[config.mk]
export PLATFORM = ihp-sg13g2
export DESIGN_NAME = dct_mac_lanes_flat
export DESIGN_NICKNAME = d
export VERILOG_FILES = /design/src/rtl/dct_mac_pkg.sv /design/src/rtl/dct_mac_lanes_if.sv /design/src/rtl/dct_mac_lane.sv /design/src/rtl/dct_mac_lanes.sv /design/src/flat_wrapper.sv
export SDC_FILE = /design/constraint.sdc
export NUM_CORES = 2
export LEC_CHECK = 0
export ABC_AREA = 0
export BUFFER_PORTS_ARGS = -buffer_cell sg13g2_buf_2
export CORE_MARGIN = 24
export CORE_UTILIZATION = 35
export CTS_CLUSTER_SIZE = 5
export DETAILED_ROUTE_END_ITERATION = 8
export GPL_TIMING_DRIVEN = 0
export REMOVE_ABC_BUFFERS = 1
export SLEW_MARGIN = 20
export SYNTH_ARGS = -nofsm -noshare
export SYNTH_HDL_FRONTEND = slang
export SYNTH_HIERARCHICAL = 1
export SYNTH_SLANG_ARGS = --single-unit
export TNS_END_PERCENT = 20
[constraint.sdc]
create_clock -name clk -period 3.32 [get_ports clk]
set_clock_uncertainty 0.2 [all_clocks]
set_input_delay 0.664 -clock clk [delete_from_list [all_inputs] [get_ports clk]]
set_output_delay 0.664 -clock clk [all_outputs]
set_load 0.01 [all_outputs]
[src/rtl/dct_mac_pkg.sv]
// Shared defaults, saturating/wrapping adder and lane slice helper for the fdct MAC lanes.
`ifndef DCT_MAC_PKG_SV
`define DCT_MAC_PKG_SV

// Lane idx of a packed multi-lane vector whose lanes are w bits wide.
`define DCT_LANE(vec, idx, w) vec[(idx)*(w) +: (w)]

package dct_mac_pkg;

  localparam int unsigned DefLanes    = 4;
  localparam int unsigned DefDwidth   = 8;
  localparam int unsigned DefCwidth   = 12;
  localparam int unsigned DefTerms    = 8;
  localparam int unsigned DefAccWidth = 23;
  localparam int unsigned DefSat      = 0;

  // Adds two sign-extended operands and checks the exact sum against a width-bit signed range.
  // Returns {ovf, sum}; the caller keeps sum[width-1:0]. Valid for width <= 63.
  function automatic logic [64:0] sat_add(input logic signed [63:0] a,
                                          input logic signed [63:0] b,
                                          input int unsigned        width,
                                          input logic               sat);
    logic signed [64:0] s;
    logic signed [64:0] max_v;
    logic signed [64:0] min_v;
    logic               o;
    logic        [63:0] sum;
    s     = {a[63], a} + {b[63], b};
    max_v = (65'sd1 <<< (width - 1)) - 65'sd1;
    min_v = -max_v - 65'sd1;
    o     = (s > max_v) || (s < min_v);
    if (o && sat) begin
      sum = s[64] ? min_v[63:0] : max_v[63:0];
    end else begin
      sum = s[63:0];
    end
    return {o, sum};
  endfunction

endpackage

`endif

[src/rtl/dct_mac_lanes_if.sv]
// Term/result bus between the coefficient/sample feed, the MAC lanes and the zigzag stage.
interface dct_mac_lanes_if #(
  parameter int unsigned LANES     = dct_mac_pkg::DefLanes,
  parameter int unsigned DWIDTH    = dct_mac_pkg::DefDwidth,
  parameter int unsigned CWIDTH    = dct_mac_pkg::DefCwidth,
  parameter int unsigned ACC_WIDTH = dct_mac_pkg::DefAccWidth
);
  logic                       in_valid;
  logic                       dclr;
  logic [LANES*DWIDTH-1:0]    din;
  logic [LANES*CWIDTH-1:0]    coef;
  logic [LANES*ACC_WIDTH-1:0] result;
  logic                       out_valid;
  logic [LANES-1:0]           ovf;

  modport master (
    output in_valid, dclr, din, coef,
    input  result, out_valid, ovf
  );

  modport slave (
    input  in_valid, dclr, din, coef,
    output result, out_valid, ovf
  );
endinterface

[src/rtl/dct_mac_lane.sv]
// One MAC lane: registered product, accumulator with sticky overflow, and completed-sum registers.
module dct_mac_lane
  import dct_mac_pkg::*;
#(
  parameter int unsigned DWIDTH    = DefDwidth,
  parameter int unsigned CWIDTH    = DefCwidth,
  parameter int unsigned ACC_WIDTH = DefAccWidth,
  parameter int unsigned SAT       = DefSat
) (
  input  logic                        clk,
  input  logic                        rst,
  input  logic                        mult_en,
  input  logic signed [DWIDTH-1:0]    din,
  input  logic signed [CWIDTH-1:0]    coef,
  input  logic                        acc_load,
  input  logic                        acc_add,
  input  logic                        done,
  output logic        [ACC_WIDTH-1:0] result,
  output logic                        ovf
);
  localparam int unsigned PW = DWIDTH + CWIDTH;

  logic signed [PW-1:0]        mult_res;
  logic signed [ACC_WIDTH-1:0] acc;
  logic signed [ACC_WIDTH-1:0] acc_sum;
  logic signed [ACC_WIDTH-1:0] load_val;
  logic                        acc_ovf;
  logic                        add_ovf;
  logic [64:0]                 sa;
  logic                        unused_sa_hi;

  always_comb begin
    sa       = sat_add(64'(acc), 64'(mult_res), ACC_WIDTH, SAT != 0);
    acc_sum  = sa[ACC_WIDTH-1:0];
    add_ovf  = sa[64];
    load_val = ACC_WIDTH'(mult_res);
  end

  assign unused_sa_hi = ^sa[63:ACC_WIDTH];

  always_ff @(posedge clk or negedge rst) begin
    if (!rst) begin
      mult_res <= '0;
      acc      <= '0;
      acc_ovf  <= 1'b0;
      result   <= '0;
      ovf      <= 1'b0;
    end else begin
      if (mult_en) begin
        mult_res <= PW'(din) * PW'(coef);
      end
      // A first term can never overflow: the product always fits the accumulator.
      if (acc_load) begin
        acc     <= load_val;
        acc_ovf <= 1'b0;
      end else if (acc_add) begin
        acc     <= acc_sum;
        acc_ovf <= acc_ovf | add_ovf;
      end
      if (done) begin
        result <= acc_sum;
        ovf    <= acc_ovf | add_ovf;
      end
    end
  end
endmodule

[src/rtl/dct_mac_lanes.sv]
// LANES-wide pipelined multiply-accumulate; shared term counter and valid pipe drive every lane.
module dct_mac_lanes
  import dct_mac_pkg::*;
#(
  parameter int unsigned LANES     = DefLanes,
  parameter int unsigned DWIDTH    = DefDwidth,
  parameter int unsigned CWIDTH    = DefCwidth,
  parameter int unsigned TERMS     = DefTerms,
  parameter int unsigned ACC_WIDTH = DefAccWidth,
  parameter int unsigned SAT       = DefSat
) (
  input logic            clk,
  input logic            rst,
  input logic            ena,
  dct_mac_lanes_if.slave bus
);
  localparam int unsigned CntW = $clog2(TERMS);

  logic                       s1_valid;
  logic                       s1_first;
  logic                       out_valid_q;
  logic [CntW-1:0]            cnt;
  logic                       mult_en;
  logic                       acc_load;
  logic                       acc_add;
  logic                       last;
  logic                       done;
  logic [LANES*ACC_WIDTH-1:0] result_w;
  logic [LANES-1:0]           ovf_w;

  // A non-first term only counts while a sum is open (cnt != 0).
  always_comb begin
    mult_en  = ena & bus.in_valid;
    acc_load = ena & s1_valid & s1_first;
    acc_add  = ena & s1_valid & ~s1_first & (cnt != '0);
    last     = (cnt == CntW'(TERMS - 1));
    done     = acc_add & last;
  end

  always_ff @(posedge clk or negedge rst) begin
    if (!rst) begin
      s1_valid    <= 1'b0;
      s1_first    <= 1'b0;
      cnt         <= '0;
      out_valid_q <= 1'b0;
    end else if (ena) begin
      s1_valid    <= bus.in_valid;
      s1_first    <= bus.dclr;
      out_valid_q <= done;
      if (acc_load) begin
        cnt <= CntW'(1);
      end else if (acc_add) begin
        cnt <= last ? '0 : cnt + CntW'(1);
      end
    end
  end

  for (genvar i = 0; i < LANES; i++) begin : g_lane
    dct_mac_lane #(
      .DWIDTH   (DWIDTH),
      .CWIDTH   (CWIDTH),
      .ACC_WIDTH(ACC_WIDTH),
      .SAT      (SAT)
    ) u_lane (
      .clk     (clk),
      .rst     (rst),
      .mult_en (mult_en),
      .din     (`DCT_LANE(bus.din, i, DWIDTH)),
      .coef    (`DCT_LANE(bus.coef, i, CWIDTH)),
      .acc_load(acc_load),
      .acc_add (acc_add),
      .done    (done),
      .result  (`DCT_LANE(result_w, i, ACC_WIDTH)),
      .ovf     (ovf_w[i])
    );
  end

  assign bus.result    = result_w;
  assign bus.ovf       = ovf_w;
  assign bus.out_valid = out_valid_q & ena;
endmodule

[src/flat_wrapper.sv]
// flat-port wrapper written by rule: the top's interface ports become plain ports
module dct_mac_lanes_flat import dct_mac_pkg::*;
#(
  parameter int unsigned LANES     = DefLanes,
  parameter int unsigned DWIDTH    = DefDwidth,
  parameter int unsigned CWIDTH    = DefCwidth,
  parameter int unsigned TERMS     = DefTerms,
  parameter int unsigned ACC_WIDTH = DefAccWidth,
  parameter int unsigned SAT       = DefSat
)
  (clk, rst, ena, bus_in_valid, bus_dclr, bus_din, bus_coef, bus_result, bus_out_valid, bus_ovf);
  dct_mac_lanes_if #(.LANES(LANES), .DWIDTH(DWIDTH), .CWIDTH(CWIDTH), .ACC_WIDTH(ACC_WIDTH)) bus_i ();
  input logic clk;
  input logic rst;
  input logic ena;
  input wire logic [$bits(bus_i.in_valid)-1:0] bus_in_valid;
  input wire logic [$bits(bus_i.dclr)-1:0] bus_dclr;
  input wire logic [$bits(bus_i.din)-1:0] bus_din;
  input wire logic [$bits(bus_i.coef)-1:0] bus_coef;
  output wire logic [$bits(bus_i.result)-1:0] bus_result;
  output wire logic [$bits(bus_i.out_valid)-1:0] bus_out_valid;
  output wire logic [$bits(bus_i.ovf)-1:0] bus_ovf;
  assign bus_i.in_valid = bus_in_valid;
  assign bus_i.dclr = bus_dclr;
  assign bus_i.din = bus_din;
  assign bus_i.coef = bus_coef;
  assign bus_result = bus_i.result;
  assign bus_out_valid = bus_i.out_valid;
  assign bus_ovf = bus_i.ovf;
  dct_mac_lanes #(.LANES(LANES), .DWIDTH(DWIDTH), .CWIDTH(CWIDTH), .TERMS(TERMS), .ACC_WIDTH(ACC_WIDTH), .SAT(SAT)) u_core (.clk(clk), .rst(rst), .ena(ena), .bus(bus_i));
endmodule
==> results.json <==
{
  "whs_endpoint": "u_core/g_lane[0].u_lane/acc_ovf",
  "whs_path_depth": 2,
  "clockBufferDepth": 3,
  "max_freq_mhz": 293,
  "ys_ff_latch": 278,
  "vdd_drop_max_mv": 28.7,
  "antenna_cells": 0,
  "synthTopCellsByArea": "dfrbpq_1, xnor2_1, nand2_1",
  "die_h_um": 479,
  "grt_antenna_before_repair": 0,
  "critPathKind": "input port to flip-flop",
  "route.detailed.drc": 0,
  "clkSinkCount": 278,
  "drive_above_1_share_pct": 9.88,
  "end_kind": "flip-flop",
  "ant_nets": 0,
  "final.min_clock_period_ns": 3.41,
  "gp_congestion": 0.492,
  "fp.dieW_um": 479,
  "path_delay_family": "XOR/XNOR gates",
  "io_buffers": 181,
  "arrival_ns": 3.40,
  "yosysSeqAreaShare_pct": 20.9,
  "netlist.area_leader.share_pct": 20.9,
  "setup_slack_ns": -0.0940,
  "cap_violations": 0,
  "area_growth_pct": 10.3,
  "failed_checks": "setup timing",
  "reg2reg_to": "u_core/g_lane[1].u_lane/acc[12]",
  "slew_viol_final": 0,
  "layout_worst_path_cycle_share_pct": 103,
  "n_tap_cell": 0,
  "syn_inst": 5227,
  "dieArea_um2": 230000,
  "place_inst": 5417,
  "setup_viol": 10,
  "stdcell_count": 5759,
  "start_kind": "input port",
  "hp-class": "flip-flop to flip-flop",
  "totalWireLength_um": 149000,
  "ys_types": 37,
  "wl_per_cell_um": 25.9,
  "cp_cell_sequence": "buf_2 -> buf_4 -> nand2_1 -> xor2_1 -> xnor2_1 -> xnor2_1 -> xor2_1 -> xnor2_1 -> xnor2_1 -> buf_1 -> nor3_1 -> a221oi_1 -> o21ai_1 -> a221oi_1 -> nor4_2 -> buf_2 -> buf_1 -> nand2_2 -> o21ai_1 -> xnor2_1 -> mux2_1",
  "core_area_um2": 184000,
  "cp_common_cell": "xnor2_1",
  "grt_max_degree": 9,
  "avgSynthCellArea_um2": 12.5,
  "holdBufCountCts": 0,
  "synth_largest_area_cell": "dfrbpq_1",
  "cts_root_buffer": "buf_16",
  "h-tree-depth": 3,
  "slew_headroom_pct": 85.5,
  "vias": 36700,
  "drv_fanout": 0,
  "clk_pin_slew_worst_paths_ns": 0.02,
  "worstRegToRegCells": 15,
  "start_util_pct": 35.4,
  "r2r_slack_ns": 0.24,
  "p_leak_nw": 7390,
  "hold_viol_final": 0,
  "grt_overflow": 0,
  "cts_buffers": 65,
  "slowest_delay_ns": 0.21,
  "first_global_vias": 34600,
  "first_pass_iters": 5,
  "cp_max_fo": 8,
  "crit_required_ns": 3.31,
  "reg2reg_from": "u_core/g_lane[1].u_lane/acc[0]",
  "row_count": 113,
  "fin_nets": 5845,
  "vias_per_cell": 6.37,
  "grt_usage_pct": 7.96,
  "grt_first_pass_wirelength_um": 227000,
  "syn_area_um2": 65100,
  "filler_cell_count": 11900,
  "finalPower_mw": 24.4,
  "worst_pin_slew_ns": 0.363,
  "power_density_nw_per_um2": 340,
  "clk_latency_ns": 0.31,
  "rsz0062_at_grt": "true",
  "yosysWarnings": 8,
  "min_from": "u_core/g_lane[0].u_lane/acc_ovf",
  "drtIter0Drc": 2077,
  "outcome": "finished with violations",
  "cpMaxStageDelayCell": "o21ai_1",
  "path_buf_inv": 5,
  "pin_count": 182,
  "cts_tree": "done",
  "hpwlAfterDp_um": 115000
}
==> area by class of cell <==
type	instances	area, µm²	share of cell area (%)
multi-input combinational	4300	45300	63.0
inverter	193	1070	1.49
sequential	278	13600	19.0
clock buffer	65	2950	4.10
clock inverter	1	7.26	0.0101
timing repair buffer	922	8920	12.4
==> cells in the mapped netlist (all sizes together) <==
master,instances
nand2,781
o21ai,585
xnor2,568
buf,456
nor2,415
a21oi,297
dfrbpq,278
xor2,248
mux2,194
inv,193
a22oi,185
nand3,165
a221oi,112
and2,110
nor2b,108
or2,101
nand2b,95
nor3,94
a21o,84
nand4,48
and3,33
or3,24
nor4,20
nand3b,13
or4,12
and4,8
==> layout by cell type, fill, tap and decap left out, drive strengths merged <==
cell type	count
nor2	415
a22oi	185
and4	8
a221oi	112
or3	24
and3	33
inv	194
or2	101
buf	987
xor2	248
or4	12
nand2	781
nand4	48
nor4	20
nand3	165
nor2b	108
and2	110
nor3	94
a21o	84
mux2	194
a21oi	297
xnor2	568
dfrbpq	278
nand3b	13
nand2b	95
o21ai	585
==> tightest hold or removal path, stage by stage (launching register included) <==
cell	delay, ns
dfrbpq_1	0.17
a21oi_1	0.04
nor2_1	0.03
==> power by group <==
part	switching, mW	internal (mW)	total (mW)
combinational	7.02	5.85	12.9
clock	1.33	2.84	4.17
sequential	0.962	6.40	7.36
total	9.31	15.1	24.4
==> what timing repair did <==
action,in CTS,in global routing
gates resized for setup,150,247
setup endpoints to repair,29,43
pin swaps,120,206
setup buffers,149,181
==> metrics by stage <==
| stage | cell area (µm²) | util [%] | hold slack [ns] | worst slack, ns | TNS, ns |
|---|---|---|---|---|---|
| after floorplan | 59800 | - | 0.0632 | -1.98 | -188.84 |
| after global placement | 61400 | 33.4 | 0.0728 | -5.76 | -1178.77 |
| after detailed placement | 64800 | 35.2 | 0.0762 | -0.881 | -24.30 |
| after CTS | 69200 | 37.6 | 0.0823 | -0.00209 | -0.00209 |
| after global routing | 71800 | 39.0 | 0.0953 | -0.201 | -2.59 |
| final | 71800 | 39.0 | 0.0807 | -0.0940 | -0.438 |
==> sequential cells by signal, indices dropped and copies added, names as in the netlist <==
signal / cells
u_core/s1_valid: 1
u_core/g_lane.u_lane/acc: 92
u_core/g_lane.u_lane/result: 92
u_core/out_valid_q: 1
u_core/cnt: 3
u_core/g_lane.u_lane/mult_res: 80
u_core/s1_first: 1
u_core/g_lane.u_lane/acc_ovf: 4
u_core/g_lane.u_lane/ovf: 4
==> worst max-delay path by stage <==
stage,cells past startpoint,from,to,slack (ns)
2_1_floorplan,8,ena,u_core/g_lane[0].u_lane/acc[12],-1.98
3_3_place_gp,9,ena,u_core/g_lane[2].u_lane/acc[16],-5.76
3_5_place_dp,20,bus_coef[40],u_core/g_lane[3].u_lane/mult_res[16],-0.88
4_1_cts,23,bus_din[0],u_core/g_lane[0].u_lane/mult_res[18],-0.002
5_1_grt,21,bus_coef[2],u_core/g_lane[0].u_lane/mult_res[17],-0.20
6_report,21,bus_coef[2],u_core/g_lane[0].u_lane/mult_res[17],-0.09
==> cells by family after synthesis <==
group / count (synthesis) / synth area share, %
DFF: 278 / 20.9
AOI/OAI and AO/OA: 1263 / 19.6
buffers and inverters: 649 / 9.78
xor gates and xnor gates: 816 / 18.2
muxes: 194 / 5.41
and+or+nand+nor: 2027 / 26.1
==> metal layers <==
| layer | vias up | wire, µm | GRT usage, % |
|---|---|---|---|
| Metal1 | 18900 | - | - |
| Metal2 | 16600 | 77100 | 19.3 |
| Metal3 | 1177 | 64700 | 12.9 |
| Metal4 | 8 | 7200 | 0.277 |
| Metal5 | - | 73 | 0 |
No activity file was read; power rests on OpenSTA's default activity.
